[src/rtl/fb_arb_pkg.sv]
// Shared constants and the write-buffer entry type
// for the frame-buffer port arbiter.
package fb_arb_pkg;

    localparam int IMG_W    = 320;
    localparam int IMG_H    = 240;
    localparam int ADDR_W   = 17;
    localparam int DATA_W   = 8;
    localparam int DISP_LAT = 3;

    localparam logic [DATA_W-1:0] BG_COLOR = '0;

    typedef struct packed {
        logic [ADDR_W-1:0] addr;
        logic [DATA_W-1:0] data;
    } fb_wr_t;

endpackage

[src/rtl/fb_wr_fifo.sv]
// Synchronous FIFO of frame-buffer write entries.
// Ports: clk, rst (async, active-high), push/din, pop/dout,
// full, empty, level (0..DEPTH).
module fb_wr_fifo
    import fb_arb_pkg::*;
#(
    parameter int DEPTH = 8,
    parameter int LVL_W = $clog2(DEPTH) + 1
) (
    input  logic             clk,
    input  logic             rst,
    input  logic             push,
    input  fb_wr_t           din,
    input  logic             pop,
    output fb_wr_t           dout,
    output logic             full,
    output logic             empty,
    output logic [LVL_W-1:0] level
);

    localparam int PTR_W = $clog2(DEPTH);

    fb_wr_t           mem [DEPTH];
    logic [PTR_W-1:0] wr_ptr;
    logic [PTR_W-1:0] rd_ptr;
    logic             do_push;
    logic             do_pop;

    assign full    = (level == LVL_W'(DEPTH));
    assign empty   = (level == '0);
    assign do_push = push && !full;
    assign do_pop  = pop && !empty;
    assign dout    = mem[rd_ptr];

    always_ff @(posedge clk) begin
        if (do_push) begin
            mem[wr_ptr] <= din;
        end
    end

    always_ff @(posedge clk or posedge rst) begin
        if (rst) begin
            wr_ptr <= '0;
            rd_ptr <= '0;
            level  <= '0;
        end else begin
            if (do_push) begin
                wr_ptr <= wr_ptr + 1'b1;
            end
            if (do_pop) begin
                rd_ptr <= rd_ptr + 1'b1;
            end
            unique case ({do_push, do_pop})
                2'b10:   level <= level + 1'b1;
                2'b01:   level <= level - 1'b1;
                default: level <= level;
            endcase
        end
    end

endmodule

[src/rtl/fb_port_arbiter.sv]
// Shares a single-port frame-buffer RAM between VGA display
// reads (absolute priority) and buffered Sobel writes.
// Ports: clk, rst (async, active-high); pixel_x/pixel_y/
// videoon in, disp_pixel/disp_valid out (3-cycle latency);
// wr_valid/wr_ready/wr_addr/wr_data write handshake;
// ram_en/ram_we/ram_addr/ram_wdata/ram_rdata RAM port;
// fifo_level occupancy; addr_err sticky bad-address flag.
module fb_port_arbiter #(
    parameter int IMG_W      = fb_arb_pkg::IMG_W,
    parameter int IMG_H      = fb_arb_pkg::IMG_H,
    parameter int ADDR_W     = fb_arb_pkg::ADDR_W,
    parameter int DATA_W     = fb_arb_pkg::DATA_W,
    parameter int FIFO_DEPTH = 8,
    parameter logic [DATA_W-1:0] BG_COLOR = fb_arb_pkg::BG_COLOR
) (
    input  logic              clk,
    input  logic              rst,
    input  logic [10:0]       pixel_x,
    input  logic [10:0]       pixel_y,
    input  logic              videoon,
    output logic [DATA_W-1:0] disp_pixel,
    output logic              disp_valid,
    input  logic              wr_valid,
    output logic              wr_ready,
    input  logic [ADDR_W-1:0] wr_addr,
    input  logic [DATA_W-1:0] wr_data,
    output logic              ram_en,
    output logic              ram_we,
    output logic [ADDR_W-1:0] ram_addr,
    output logic [DATA_W-1:0] ram_wdata,
    input  logic [DATA_W-1:0] ram_rdata,
    output logic [3:0]        fifo_level,
    output logic              addr_err
);

    localparam int LVL_W   = $clog2(FIFO_DEPTH) + 1;
    localparam int IMG_PIX = IMG_W * IMG_H;

    logic [31:0]      px32;
    logic [31:0]      py32;
    logic [31:0]      lin_addr;
    logic [ADDR_W-1:0] disp_addr;
    logic             disp_req;

    logic             wr_acc;
    logic             addr_ok;
    logic             push;
    logic             pop;
    logic             full;
    logic             empty;
    logic [LVL_W-1:0] level;

    fb_arb_pkg::fb_wr_t wr_ent;
    fb_arb_pkg::fb_wr_t head;

    logic vid_d1;
    logic req_d1;
    logic vid_d2;
    logic req_d2;

    assign px32      = 32'(pixel_x);
    assign py32      = 32'(pixel_y);
    assign disp_req  = videoon && (px32 < IMG_W)
                    && (py32 < IMG_H);
    assign lin_addr  = py32 * IMG_W + px32;
    assign disp_addr = lin_addr[ADDR_W-1:0];

    // wr_ready depends only on registered level (and reset),
    // never on wr_valid.
    assign wr_ready = !rst && !full;
    assign wr_acc   = wr_valid && wr_ready;
    assign addr_ok  = (32'(wr_addr) < IMG_PIX);
    assign push     = wr_acc && addr_ok;
    // Drain only in slots the display leaves free.
    assign pop      = !disp_req && !empty;

    assign wr_ent.addr = wr_addr;
    assign wr_ent.data = wr_data;

    assign fifo_level = 4'(level);

    fb_wr_fifo #(
        .DEPTH (FIFO_DEPTH),
        .LVL_W (LVL_W)
    ) u_fifo (
        .clk   (clk),
        .rst   (rst),
        .push  (push),
        .din   (wr_ent),
        .pop   (pop),
        .dout  (head),
        .full  (full),
        .empty (empty),
        .level (level)
    );

    always_ff @(posedge clk or posedge rst) begin
        if (rst) begin
            ram_en    <= 1'b0;
            ram_we    <= 1'b0;
            ram_addr  <= '0;
            ram_wdata <= '0;
        end else if (disp_req) begin
            ram_en    <= 1'b1;
            ram_we    <= 1'b0;
            ram_addr  <= disp_addr;
        end else if (!empty) begin
            ram_en    <= 1'b1;
            ram_we    <= 1'b1;
            ram_addr  <= head.addr;
            ram_wdata <= head.data;
        end else begin
            ram_en    <= 1'b0;
            ram_we    <= 1'b0;
        end
    end

    // Two pipeline stages plus the output register give a
    // fixed 3-cycle latency; rdata lines up with stage 2.
    always_ff @(posedge clk or posedge rst) begin
        if (rst) begin
            vid_d1     <= 1'b0;
            req_d1     <= 1'b0;
            vid_d2     <= 1'b0;
            req_d2     <= 1'b0;
            disp_valid <= 1'b0;
            disp_pixel <= '0;
        end else begin
            vid_d1     <= videoon;
            req_d1     <= disp_req;
            vid_d2     <= vid_d1;
            req_d2     <= req_d1;
            disp_valid <= vid_d2;
            if (req_d2) begin
                disp_pixel <= ram_rdata;
            end else if (vid_d2) begin
                disp_pixel <= BG_COLOR;
            end else begin
                disp_pixel <= '0;
            end
        end
    end

    always_ff @(posedge clk or posedge rst) begin
        if (rst) begin
            addr_err <= 1'b0;
        end else if (wr_acc && !addr_ok) begin
            addr_err <= 1'b1;
        end
    end

endmodule
[config.mk]
export PLATFORM = asap7
export DESIGN_NAME = fb_port_arbiter
export DESIGN_NICKNAME = d
export VERILOG_FILES = /design/src/rtl/fb_arb_pkg.sv /design/src/rtl/fb_wr_fifo.sv /design/src/rtl/fb_port_arbiter.sv
export SDC_FILE = /design/constraint.sdc
export NUM_CORES = 1
export LEC_CHECK = 0
export ABC_AREA = 0
export BUFFER_PORTS_ARGS = -buffer_cell BUFx2_ASAP7_75t_R
export CAP_MARGIN = 20
export CORE_MARGIN = 3
export CORE_UTILIZATION = 60
export CORNER = WC
export DETAILED_ROUTE_END_ITERATION = 6
export PLACE_DENSITY = 0.81
export SYNTH_ARGS = -nofsm -noshare
export SYNTH_HDL_FRONTEND = slang
export SYNTH_HIERARCHICAL = 1
export SYNTH_MINIMUM_KEEP_SIZE = 0
export SYNTH_SLANG_ARGS = --single-unit
export TNS_END_PERCENT = 5
[constraint.sdc]
# times in ps, capacitances in fF
create_clock -name clk -period 890 [get_ports clk]
set_input_delay 133.5 -clock clk [delete_from_list [all_inputs] [get_ports clk]]
set_output_delay 133.5 -clock clk [all_outputs]
set_load 2 [all_outputs]
# Yosys cells after proc, flatten, opt, wreduce, memory -nomap -nowiden
# Memories as Yosys holds them, arrays and structs flattened.
# Cells that the tools add are included.
# Widths: inputs -> output; s select.
[totals]
register_bits = 51
ramBits = 200
in_bits = 59
elab_cells = 56
mem_count = 1
[mem_list]
columns = ["name", "words", "word_bits", "read_ports", "rd_ports_with_merged_regs", "wr", "line", "text"]
rows = [
  ["u_fifo.mem", 8, 25, 1, 0, 1, "fb_wr_fifo.sv:23", "fb_wr_t mem [DEPTH];"],
]
[classes]
addsub = 5
mul = 1
order_cmp = 3
eq_ne = 4
n_mux = 9
bitwise = 2
n_reduce_logical = 17
[op_table]
columns = ["operator", "n"]
rows = [
  ["$mux 17", 2],
  ["$add 17x11->17", 1],
  ["$lt 17x17->1 const B", 1],
  ["$lt 11x8->1 const B", 1],
  ["$lt 11x9->1 const B", 1],
  ["$mul 11x3->11 const B", 1],
  ["$logic_and 1x1->1", 9],
  ["$mux 8", 1],
  ["$pmux 4 s2", 1],
  ["$add 3x1->3 const B", 2],
  ["$logic_not 1->1", 5],
  ["$mux 1", 5],
  ["$add 4x1->4 const B", 1],
  ["$eq 4x4->1 const B", 1],
  ["$logic_not 4->1", 1],
  ["$sub 4x1->4 const B", 1],
  ["$eq 2x1->1 const B", 1],
  ["$eq 2x2->1 const B", 1],
  ["$ne 2x2->1 const B", 1],
  ["$not 1->1", 2],
  ["$reduce_and 2->1", 1],
  ["$reduce_bool 2->1", 1],
]

# Depth between registers and ports, before layout
# Gate-level depths: netlist (run 1).
[depth]
depth_word = 8
depth_mapped = 15

# By module
# The synthesis (run 1) kept the hierarchy.
[modules_own_cells]
columns = ["mod", "n_inst", "cells_per_inst", "area_each_um2", "seq_area_each_um2"]
rows = [
  ["fb_wr_fifo", 1, 1229, 151.428, 62.111],
  ["fb_port_arbiter", 1, 322, 41.903, 15.542],
]

# Worst setup path after synthesis (run 1)
# OpenSTA, ideal clock, no wires.
[synth_timing]
path_kind = "input to register"
from = "input port pixel_y[8]"
to = "register u_fifo.level[2]"
arrival_ps = 737.7
setup_slack_ps = 116.5
path_stages = 15
n_path_buf = 3
cell_sequence = "BUFx2 > OR4x1 > OR3x1 > OR2x2 > BUFx6f > NAND2x1 > INVx1 > BUFx2 > INVx1 > NOR2x1 > OA21x2 > FAx1 > OR3x1 > OA211x2 > AO221x1"
[synth_between]
elab_chain_len = 7
word_cells_on_any_way = 9
classes_between = "1 x order compare; 2 x eq/ne; 1 x mux; 5 x reduce/logical"
[synth_rtl]
columns = ["item", "line", "text"]
rows = [
  ["start, declared", "fb_port_arbiter.sv:19", "input logic [10:0] pixel_y,"],
  ["$lt 11x8->1 (*)", "fb_port_arbiter.sv:64", "&& (py32 < IMG_H);"],
  ["$logic_and 1x1->1 (*)", "fb_port_arbiter.sv:64", ""],
  ["$logic_not 1->1 (*)", "fb_port_arbiter.sv:75", "assign pop = !disp_req && !empty;"],
  ["$logic_and 1x1->1 (*)", "fb_port_arbiter.sv:75", ""],
  ["via pop", "fb_port_arbiter.sv:48", "logic pop;"],
  ["$logic_and 1x1->1 (*)", "fb_wr_fifo.sv:32", "assign do_pop = pop && !empty;"],
  ["$eq 2x1->1 / $eq 2x2->1 (equally long branches)", "fb_wr_fifo.sv:53", "unique case ({do_push, do_pop})"],
  ["$pmux 4 s2 / $reduce_bool 2->1 (equally long branches)", "-", ""],
  ["end signal, assigned", "fb_wr_fifo.sv:54", "2'b10: level <= level + 1'b1;"],
  ["end signal, assigned", "fb_wr_fifo.sv:55", "2'b01: level <= level - 1'b1;"],
  ["end signal, assigned", "fb_wr_fifo.sv:56", "default: level <= level;"],
  ["end, declared", "fb_wr_fifo.sv:18", "output logic [LVL_W-1:0] level"],
]
# Mark *: on every way through the listed nets, which the timed path passes. The rest lies on a longest branch.
# A chain may end at the register's enable or synchronous reset.

# Final worst setup path (run 1)
[layout_timing]
from = "register u_fifo.level[3]"
to = "register u_fifo.level[2]"
[layout_between]
word_cells_on_any_way = 14
classes_between = "3 x eq/ne; 1 x mux; 10 x reduce/logical"
[layout_lines]
columns = ["item", "line", "text"]
rows = [
  ["$logic_not 4->1 (*)", "fb_wr_fifo.sv:30", "assign empty = (level == '0);"],
  ["via empty", "fb_port_arbiter.sv:50", "logic empty;"],
  ["$logic_not 1->1 (*)", "fb_port_arbiter.sv:75", ""],
  ["$logic_and 1x1->1 (*)", "fb_port_arbiter.sv:75", ""],
  ["via pop", "fb_port_arbiter.sv:48", ""],
  ["$logic_and 1x1->1 (*)", "fb_wr_fifo.sv:32", ""],
  ["$eq 2x1->1 / $eq 2x2->1 (equally long branches)", "fb_wr_fifo.sv:53", ""],
  ["$pmux 4 s2 / $reduce_bool 2->1 (equally long branches)", "-", ""],
]
# Marked as above.

==> flow_metrics.env, run 1 <==
export IMPL_post_synth_top_count_cell="INVx1"
export IMPL_async_reset_ff_frac=0.203
export IMPL_peakVddDrop_mv=2.60
export IMPL_layout_setup_ws_ps=120
export IMPL_fillers=1630
export IMPL_synth_flop_cell="DFFHQNx1"
export IMPL_grt_pass1_vias=11900
export IMPL_grt_pass1_wl_um=6470
export IMPL_clkSinkCount=251
export IMPL_area_delta_synth_final_pct=6.09
export IMPL_yosys_top_cells_area="DFFHQNx1, DFFASRHQNx1, AO21x2, AND3x1, INVx1"
export IMPL_ys_warn_count=33
export IMPL_synth_avg_cell_area_sq_um=0.125
export IMPL_path_class="reg2reg"
export IMPL_viasPerCell=7.51
export IMPL_fin_setup_tns_ps=0
export IMPL_drc=0
export IMPL_post_route_min_period_ps=770
export IMPL_p_leak_nw=2250
export IMPL_fp_row_count=65
export IMPL_yosys_register_bits=251
export IMPL_slew_headroom=0.202
export IMPL_end_kind="flip-flop"
export IMPL_routed_wl_um=4280
export IMPL_ant_nets=0
export IMPL_synth_seq_area_share=0.402
export IMPL_firstDrtPassIters=4
export IMPL_final_nets=1704
export IMPL_die_h_um=24.0
export IMPL_io_pins=101
export IMPL_cp_arrival_ps=909
export IMPL_crit_slowest_cell="DFFASRHQNx1"
export IMPL_start_kind="flip-flop"
export IMPL_path_cells="AND4x1, INVx2, NAND2x1, INVx1, INVx1, NOR2x1, OA21x2, FAx1, NAND2x1, OA211x2, AO221x1"
export IMPL_initial_core_util=0.616
export IMPL_clockBufferDepth=3
export IMPL_finClkSkew_ps=11.6
export IMPL_drive_above_1_share=0.344
export IMPL_critical_path_max_stage_delay_ps=151
export IMPL_hp_class="in2reg"
export IMPL_dr_total_vias=13500
export IMPL_synth_top_cell_by_area="DFFHQNx1"
export IMPL_antenna_cells=0
export IMPL_htree_levels=1
export IMPL_status="complete, no violations"
export IMPL_slew_violations=0
export IMPL_total_power_mw=1.46
export IMPL_cap_violations=0
export IMPL_worst_slew_pin_slew_ps=255
export IMPL_synthTopCellsByCount="INVx1, DFFHQNx1, AND3x1"
export IMPL_clock_latency_ps=149
export IMPL_yosysTopAreaCellShare=0.302
export IMPL_root_buffer="BUFx4"
export IMPL_grt_total_usage=0.0851
export IMPL_dp_slack_ps=85.1
export IMPL_drtIter0Drc=309
export IMPL_port_buffers=100
export IMPL_dp_hpwl_um=2770
export IMPL_grt_max_degree=99
export IMPL_postCtsResizedCells=0
export IMPL_cts_buffers=30
export IMPL_max_freq_ghz=1.30
export IMPL_synth_area_sq_um=193
export IMPL_path_clk_slew_ps=24
export IMPL_hold_violations=0
export IMPL_wire_per_inst_um=2.38
export IMPL_whs_ps=11.1
export IMPL_dieArea_sq_um=574
export IMPL_cp_required_ps=1029
export IMPL_synth_cell_types=43
export IMPL_critPathMaxFanout=13
export IMPL_synth_cells=1551
export IMPL_gp_congestion=0.563
export IMPL_power_per_cell_area_nw_per_um2=7120
export IMPL_fp_coreArea_sq_um=314
export IMPL_cts_tree="built"
export IMPL_overflow=0
export IMPL_finalSetupViolations=0
export IMPL_finalCritPeriodShare=0.866
export IMPL_rsz0062_at_grt="false"
export IMPL_die_w_um=24.0
==> metrics by stage <==
step / utilization / instances / cell area [sq um]
final: 0.654 / 1794 / 205
after floorplan: - / 1600 / 195
after global placement: 0.628 / 1734 / 197
after CTS: 0.653 / 1792 / 205
after global routing: 0.654 / 1794 / 205
after detailed placement: 0.628 / 1734 / 197
==> flip-flops by register name, summed over array words and instances, names as in the netlist, 3 cells and up <==
name	count
ram_addr	17
u_fifo/mem	200
u_fifo/level	4
u_fifo/rd_ptr	3
ram_wdata	8
u_fifo/wr_ptr	3
disp_pixel	8
==> kinds of logic (layout without fill, tap and decap cells) <==
logic type / count (synthesis) / in the layout / share of synthesized area
AOI/OAI and AO/OA: 463 / 463 / 0.248
xor gates and xnor gates: 36 / 36 / 0.0301
adders and majority gates: 13 / 13 / 0.0107
buffers and inverters: 376 / 440 / 0.118
DFF: 251 / 251 / 0.402
other: 2 / 51 / 0.000452
and+or+nand+nor: 410 / 410 / 0.190
==> worst paths after layout <==
| kind | startpoint | to | slack, ps | depth (start not counted) |
|---|---|---|---|---|
| worst max-delay path | u_fifo/level[3]$_DFFE_PP0P_ | u_fifo/level[2]$_DFFE_PP0P_ | 120 | 11 |
| worst min-delay path | ram_rdata[2] | disp_pixel[2]$_DFF_PP0_ | 11 | 2 |
| max in group asynchronous | rst | ram_addr[1]$_DFFE_PP0P_ | 706 | 4 |
| min in group asynchronous | rst | ram_addr[11]$_DFFE_PP0P_ | 18 | 3 |
| worst min register to register | vid_d2$_DFF_PP0_ | disp_valid$_DFF_PP0_ | 62 | 1 |
| worst max register to register | u_fifo/level[3]$_DFFE_PP0P_ | u_fifo/level[2]$_DFFE_PP0P_ | 120 | 11 |
==> worst max-delay path, delay by kind of cell (launching register included) <==
kind	cells	cell delay [ps]
AOI/OAI and AO/OA	3	144
adders and majority gates	1	58
buffers and inverters	3	151
DFF	1	151
and+or+nand+nor	4	252
==> cells in the final DEF (no fill, tap or decap), types with 3 or more instances in the layout <==
cell         instances
BUFx5                3
NOR2x1              57
MAJx2                8
AND2x2              21
AND4x1               5
OR2x2                4
TIEHIx1             51
AO21x1             107
BUFx4                3
AO21x2             161
INVx1              257
OAI21x1              3
OR3x1               36
INVx2                5
OA21x2              55
AOI21x1             33
AND3x1             166
XOR2x2               6
FAx1                 5
BUFx4f              16
DFFHQNx1           200
BUFx3                3
NAND2x1            105
NAND2x2              6
BUFx8               28
OA211x2             96
BUFx2              120
DFFASRHQNx1         51
XNOR2x1              3
OR4x1                3
XNOR2x2             27
==> timing repair <==
action	CTS	global route
hold buffers	2	2
setup buffers	0	0
hold endpoints to repair	3	2
==> routing by layer <==
layer / wire, um / up-vias / track usage
M1: - / 5214 / -
M3: 1970 / 957 / 0.165
M5: 116 / 0 / 0.0171
M2: 1640 / 7213 / 0.207
M4: 558 / 87 / 0.0234
M6: 0 / 0 / 0
M7: 0 / - / 0
==> area by class of cell <==
type | instances | area (sq um) | share of cell area
Clock buffer | 54 | 7.84 | 0.0382
Clock inverter | 2 | 0.117 | 0.000569
Inverter | 261 | 11.5 | 0.0560
Multi-Input combinational cell | 922 | 92.7 | 0.452
Sequential cell | 251 | 77.7 | 0.379
Tap cell | 130 | 3.79 | 0.0185
Tie cell | 51 | 2.23 | 0.0109
Timing Repair Buffer | 123 | 9.29 | 0.0453
==> where the power goes <==
part           internal [mW]  switching (mW)
Sequential             0.474          0.0705
Combinational          0.364           0.330
Clock                  0.125          0.0947
Total                  0.963           0.496
No activity file was read; power rests on OpenSTA's default activity.
==> run 2, diff against run 1 <==
Settings changed: GPL_TIMING_DRIVEN set to 0.
==> run 2 against run 1 <==
  * Power increased by 2.1%
  * Sequential power about the same
  * Global-route usage increased by 0.27 points
  * Critical path type unchanged
  * Clock power decreased by 2%
==> flow_metrics.env, run 2 (synthesis results as in run 1) <==
export IMPL_dp_slack_ps=-20.0
export IMPL_p_leak_nw=2490
export IMPL_wire_per_inst_um=2.32
export IMPL_routed_wl_um=4380
export IMPL_initial_core_util=0.616
export IMPL_crit_slowest_cell="DFFASRHQNx1"
export IMPL_viasPerCell=7.32
export IMPL_crit_buf_inv=6
export IMPL_antenna_cells=0
export IMPL_rsz0062_at_grt="false"
export IMPL_drtIter0Drc=342
export IMPL_path_depth=14
export IMPL_grt_pass1_wl_um=6640
export IMPL_worst_slew_pin_slew_ps=144
export IMPL_internal_power_uw=989
export IMPL_reg_top3="u_fifo/mem x200, ram_addr x17"
export IMPL_post_route_min_period_ps=841
export IMPL_critPathMaxFanout=10
export IMPL_gp_congestion=0.598
export IMPL_p_sw_frac=0.336
export IMPL_drive_above_1_share=0.378
export IMPL_cts_setup_buffers=0
export IMPL_max_freq_ghz=1.19
export IMPL_cp_required_ps=1019
export IMPL_p_clk_frac=0.144
export IMPL_use_m4=0.0227
export IMPL_top_register="u_fifo/mem"
export IMPL_cts_tree="built"
export IMPL_path_clk_slew_ps=21
export IMPL_drc=0
export IMPL_final_nets=1801
export IMPL_seq_area_sq_um=77.7
export IMPL_hold_violations=0
export IMPL_fp_coreArea_sq_um=314
export IMPL_fp_row_count=65
export IMPL_clockBufferDepth=3
export IMPL_path_cells="AND4x1, BUFx2, INVx1, BUFx2, NAND2x1, INVx1, BUFx2, INVx1, NOR2x1, OA21x2, FAx1, NAND2x1, OA211x2, AO221x1"
export IMPL_io_pins=101
export IMPL_grt_busiest_layer="M2"
export IMPL_grt_max_degree=18
export IMPL_hold_buffers=1
export IMPL_layout_setup_ws_ps=48.8
export IMPL_p_comb_frac=0.492
export IMPL_firstDrtPassIters=4
export IMPL_ant_nets=0
export IMPL_clock_latency_ps=136
export IMPL_area_delta_synth_final_pct=11.0
export IMPL_largest_reg_flops=200
export IMPL_cp_arrival_ps=970
export IMPL_slew_headroom=0.551
export IMPL_clkSinkCount=251
export IMPL_port_buffers=98
export IMPL_slew_violations=0
export IMPL_htree_levels=2
export IMPL_final_common_cell="INVx1"
export IMPL_p_switching_uw=500
export IMPL_seq_power_share=0.364
export IMPL_hp_class="in2async"
export IMPL_cap_violations=0
export IMPL_die_h_um=24.0
export IMPL_grt_use_m2=0.213
export IMPL_critical_path_max_stage_delay_ps=129
export IMPL_use_m3=0.170
export IMPL_finClkSkew_ps=11.8
export IMPL_cts_buffers=34
export IMPL_root_buffer="BUFx4"
export IMPL_overflow=0
export IMPL_fillers=1680
export IMPL_crit_family="buffers and inverters"
export IMPL_r2r_cells=14
export IMPL_instances_no_fill=1886
export IMPL_end_kind="flip-flop"
export IMPL_grt_pass1_vias=12400
export IMPL_multi_input_area_sq_um=92.7
export IMPL_final_cell_mix="INVx1, DFFHQNx1, AND3x1, BUFx2, AO21x2"
export IMPL_dr_total_vias=13800
export IMPL_path_class="reg2reg"
export IMPL_start_kind="flip-flop"
export IMPL_power_per_cell_area_nw_per_um2=6950
export IMPL_dp_hpwl_um=3340
export IMPL_finalSetupViolations=0
export IMPL_dieArea_sq_um=574
export IMPL_finalCritPeriodShare=0.945
export IMPL_die_w_um=24.0
export IMPL_dp_cells=1830
export IMPL_peakVddDrop_mv=2.12
export IMPL_status="complete, no violations"
export IMPL_grt_total_usage=0.0878
export IMPL_postCtsResizedCells=0
[run 2: per-stage QoR]
step | total power, mW | cell area [sq um] | utilization | setup TNS, ps | hold WS, ps
6_report | 1.49 | 215 | 0.684 | 0 | 19.9
5_1_grt | 1.54 | 215 | 0.684 | 0 | 9.84
4_1_cts | 1.49 | 215 | 0.684 | 0 | 14.3
3_5_place_dp | 1.28 | 207 | 0.659 | -20.0 | 68.0
3_3_place_gp | 1.27 | 206 | 0.658 | -14.6 | 67.7
2_1_floorplan | 1.16 | 195 | - | 0 | 67.2
[run 2: area by class of cell]
cell class	instances	share of cell area
Buffer	115	0.0533
Clock buffer	54	0.0359
Clock inverter	1	0.000340
Inverter	261	0.0534
Multi-Input combinational cell	922	0.432
Sequential cell	251	0.362
Tap cell	130	0.0177
Tie cell	51	0.0104
Timing Repair Buffer	101	0.0354
[run 2: final timing paths]
check	startpoint	endpoint	slack [ps]
worst max-delay path	u_fifo/level[2]$_DFFE_PP0P_	u_fifo/level[2]$_DFFE_PP0P_	49
worst min-delay path	rst	addr_err$_DFFE_PP0P_	20
worst max register to register	u_fifo/level[2]$_DFFE_PP0P_	u_fifo/level[2]$_DFFE_PP0P_	49
worst min register to register	vid_d2$_DFF_PP0_	disp_valid$_DFF_PP0_	68
max in group asynchronous	rst	ram_addr[4]$_DFFE_PP0P_	722
min in group clk	ram_rdata[5]	disp_pixel[5]$_DFF_PP0_	28
[run 2: worst reg2reg max path, stage delays in order, from the launching register on]
cell         delay (ps)
DFFASRHQNx1         129
AND4x1               60
BUFx2                50
INVx1                42
BUFx2                60
NAND2x1              67
INVx1                53
BUFx2                59
INVx1                34
NOR2x1               32
OA21x2               36
FAx1                 59
NAND2x1              44
OA211x2              59
AO221x1              50
[run 2: power groups by stage]
stage	Sequential [mW]	Clock (mW)	Combinational, mW
2_1_floorplan	0.543	0	0.622
6_report	0.543	0.215	0.734
3_3_place_gp	0.549	0	0.720
5_1_grt	0.549	0.225	0.769
3_5_place_dp	0.551	0	0.730
4_1_cts	0.543	0.216	0.733
[run 2: per-layer routing]
metal	vias up	routed length (um)	part of all wire
M6	0	0	0
M1	5403	-	-
M3	935	2010	0.46
M5	0	126	0.029
M7	-	0	0
M2	7387	1710	0.39
M4	84	529	0.12
==> run 3, diff against run 2 <==
Settings changed: ABC_AREA 0 to 1, GPL_ROUTABILITY_DRIVEN set to 0, HOLD_SLACK_MARGIN set to 12.0.
==> run 3 against run 2 <==
  * Worst hold slack gained 9.3 ps
  * Sequential share of layout area shrank 1.4 points
  * Design area grew 4.1%
  * Worst setup slack gained 98 ps
  * Power grew 11%
  * Clock power grew 7%
  * Count of clock-buffer cells in the layout grew 1
  * Die area grew 2.9%
  * Register-to-register slack gained 98 ps
  * Critical path type unchanged
==> flow_metrics.env, run 3 <==
export IMPL_cp_arrival_ps=871
export IMPL_overflow=0
export IMPL_synth_area_sq_um=201
export IMPL_yosysTopAreaCellShare=0.291
export IMPL_yosys_top_cells_area="DFFHQNx1, AO21x1, NAND2x1, OR4x1, DFFASRHQNx1"
export IMPL_finalInstanceArea_sq_um=223
export IMPL_hp_class="in2reg"
export IMPL_die_w_um=24.3
export IMPL_htree_levels=1
export IMPL_yosys_register_bits=251
export IMPL_final_common_cell="AO21x1"
export IMPL_cts_buffers=31
export IMPL_die_h_um=24.3
export IMPL_drc=0
export IMPL_synth_top_cell_by_area="DFFHQNx1"
export IMPL_dieArea_sq_um=590
export IMPL_r2r_end="u_fifo/level[2]$_DFFE_PP0P_"
export IMPL_synth_compound_area_frac=0.237
export IMPL_ant_nets=0
export IMPL_drtIter0Drc=403
export IMPL_synth_simple_area_share=0.263
export IMPL_worst_r2r_setup_slack_ps=147
export IMPL_power_per_cell_area_nw_per_um2=7390
export IMPL_async_reset_ff_frac=0.203
export IMPL_status="complete, no violations"
export IMPL_postCtsResizedCells=0
export IMPL_cp_required_ps=1018
export IMPL_start_kind="flip-flop"
export IMPL_post_route_min_period_ps=743
export IMPL_clock_latency_ps=153
export IMPL_worst_slew_pin_slew_ps=154
export IMPL_max_freq_ghz=1.35
export IMPL_grt_total_usage=0.105
export IMPL_dp_hpwl_um=4080
export IMPL_synth_flop_cell="DFFHQNx1"
export IMPL_path_clk_slew_ps=26
export IMPL_root_buffer="BUFx4"
export IMPL_synthTopCellsByCount="AO21x1, NAND2x1, DFFHQNx1, OR4x1, BUFx2"
export IMPL_cap_violations=0
export IMPL_reg_top3="u_fifo/mem x200, ram_addr x17"
export IMPL_clkSinkCount=251
export IMPL_final_nets=1867
export IMPL_fin_setup_tns_ps=0
export IMPL_dr_total_vias=15700
export IMPL_wire_per_inst_um=2.73
export IMPL_route_m3_wl_um=2510
export IMPL_drive_above_1_share=0.256
export IMPL_critPathMaxFanout=12
export IMPL_grt_pass1_wl_um=7890
export IMPL_clockBufferDepth=3
export IMPL_synth_comb_area_leader="simple AND/OR/NAND/NOR gates"
export IMPL_hp_start="ram_rdata[7]"
export IMPL_initial_core_util=0.617
export IMPL_synth_seq_area_share=0.387
export IMPL_largest_reg_flops=200
export IMPL_synth_cells=1611
export IMPL_min_path_cells=4
export IMPL_fp_row_count=66
export IMPL_area_delta_synth_final_pct=11.3
export IMPL_slew_violations=0
export IMPL_rsz0062_at_grt="false"
export IMPL_wl_m4_um=858
export IMPL_seq_area_sq_um=77.7
export IMPL_hold_violations=0
export IMPL_end_kind="flip-flop"
export IMPL_synthAdderAreaFrac=0.00509
export IMPL_grt_pass1_vias=14000
export IMPL_firstDrtPassIters=4
export IMPL_final_cell_mix="AO21x1, BUFx2, NAND2x1, OR4x1, DFFHQNx1"
export IMPL_m2_length_um=1840
export IMPL_synth_avg_cell_area_sq_um=0.125
export IMPL_r2r_cells=14
export IMPL_finalCritPeriodShare=0.835
export IMPL_synth_cell_types=36
export IMPL_path_class="reg2reg"
export IMPL_top_register="u_fifo/mem"
export IMPL_post_synth_top_count_cell="AO21x1"
export IMPL_fillers=1680
export IMPL_antenna_cells=0
export IMPL_ys_warn_count=33
export IMPL_dpl_cell_area_sq_um=214
export IMPL_whs_ps=29.2
export IMPL_cts_tree="built"
export IMPL_fp_coreArea_sq_um=325
export IMPL_grt_max_degree=23
export IMPL_p_leak_nw=2280
export IMPL_finClkSkew_ps=13.9
export IMPL_io_pins=101
export IMPL_finalSetupViolations=0
export IMPL_r2r_start="u_fifo/level[2]$_DFFE_PP0P_"
export IMPL_routed_wl_um=5350
export IMPL_whs_endpoint="disp_pixel[7]$_DFF_PP0_"
export IMPL_synth_xor_area_frac=0.0243
export IMPL_peakVddDrop_mv=2.86
export IMPL_port_buffers=96
export IMPL_slew_headroom=0.520
export IMPL_multi_input_area_sq_um=106
export IMPL_viasPerCell=8.01
[run 3: changes by cell type after synthesis, sizes merged, moves of 28 or more]
cell / change
INV: -141
OR3: -33
AO21: +94
OA211: -96
NAND2: +133
NOR2: -31
OR4: +197
BUF: +35
AOI22: +28
AND3: -146
AND2: +37
[run 3: how the worst max path moves through the flow]
stage                                startpoint                           to
floorplan                            pixel_y[5]  u_fifo/level[2]$_DFFE_PP0P_
global placement                     pixel_y[7]  u_fifo/level[2]$_DFFE_PP0P_
finish              u_fifo/level[2]$_DFFE_PP0P_  u_fifo/level[2]$_DFFE_PP0P_
global route        u_fifo/level[1]$_DFFE_PP0P_  u_fifo/level[2]$_DFFE_PP0P_
CTS                 u_fifo/level[0]$_DFFE_PP0P_  u_fifo/level[2]$_DFFE_PP0P_
detailed placement                   pixel_y[6]  u_fifo/level[2]$_DFFE_PP0P_
[run 3: layout make-up]
type                            count  share of cell area
Tie cell                           51             0.00998
Tap cell                          132              0.0172
Clock inverter                      2            0.000652
Inverter                          120              0.0239
Buffer                            150              0.0518
Timing Repair Buffer              110              0.0376
Multi-Input combinational cell   1088               0.475
Sequential cell                   251               0.347
Clock buffer                       55              0.0368
[run 3: routing by layer]
metal  vias up  share of wire  GRT usage
M5           2          0.025     0.0185
M4         104           0.16     0.0361
M7           -              0          0
M3        1289           0.47      0.211
M1        5880              -          -
M2        8417           0.34      0.241
M6           0        0.00056          0
[run 3: repair_timing]
action,4_1_cts,5_1_grt
setup endpoints to repair,0,0
setup buffers,0,0
hold buffers,10,2
endpoints found under the hold margin,9,20
[run 3: critical path: stages, from the launching register on]
cell and delay, ps:
DFFASRHQNx1 120, NAND2x1 36, NOR2x1 26, INVx1 46, AND2x2 67, BUFx6f 44
OAI21x1 37, INVx1 58, NAND2x1 52, INVx1 29, FAx1 67, INVx1 50
NAND3x1 37, AOI21x1 24, NOR2x1 18
[run 3: per-stage QoR]
stage | setup WS (ps) | cells | util | power, mW
6_report | 147 | 1959 | 0.687 | 1.65
5_1_grt | 115 | 1959 | 0.687 | 1.70
4_1_cts | 154 | 1957 | 0.687 | 1.64
3_5_place_dp | 54.1 | 1890 | 0.659 | 1.41
3_3_place_gp | 60.9 | 1888 | 0.657 | 1.40
2_1_floorplan | 126 | 1660 | - | 1.26
[run 3: logic make-up (layout without fill, tap and decap cells)]
group / count (synthesis) / count (layout)
simple gates: 560 / 560
compound gates: 493 / 493
buf+inv: 270 / 437
flops: 251 / 251
xor+xnor: 30 / 30
fa+ha+maj: 5 / 5
other cells: 2 / 51
[run 3: power by group]
group | internal, mW | total (mW) | switching [mW] | leakage, nW
Clock | 0.135 | 0.231 | 0.0952 | 152
Combinational | 0.394 | 0.854 | 0.458 | 1370
Sequential | 0.496 | 0.566 | 0.0694 | 763
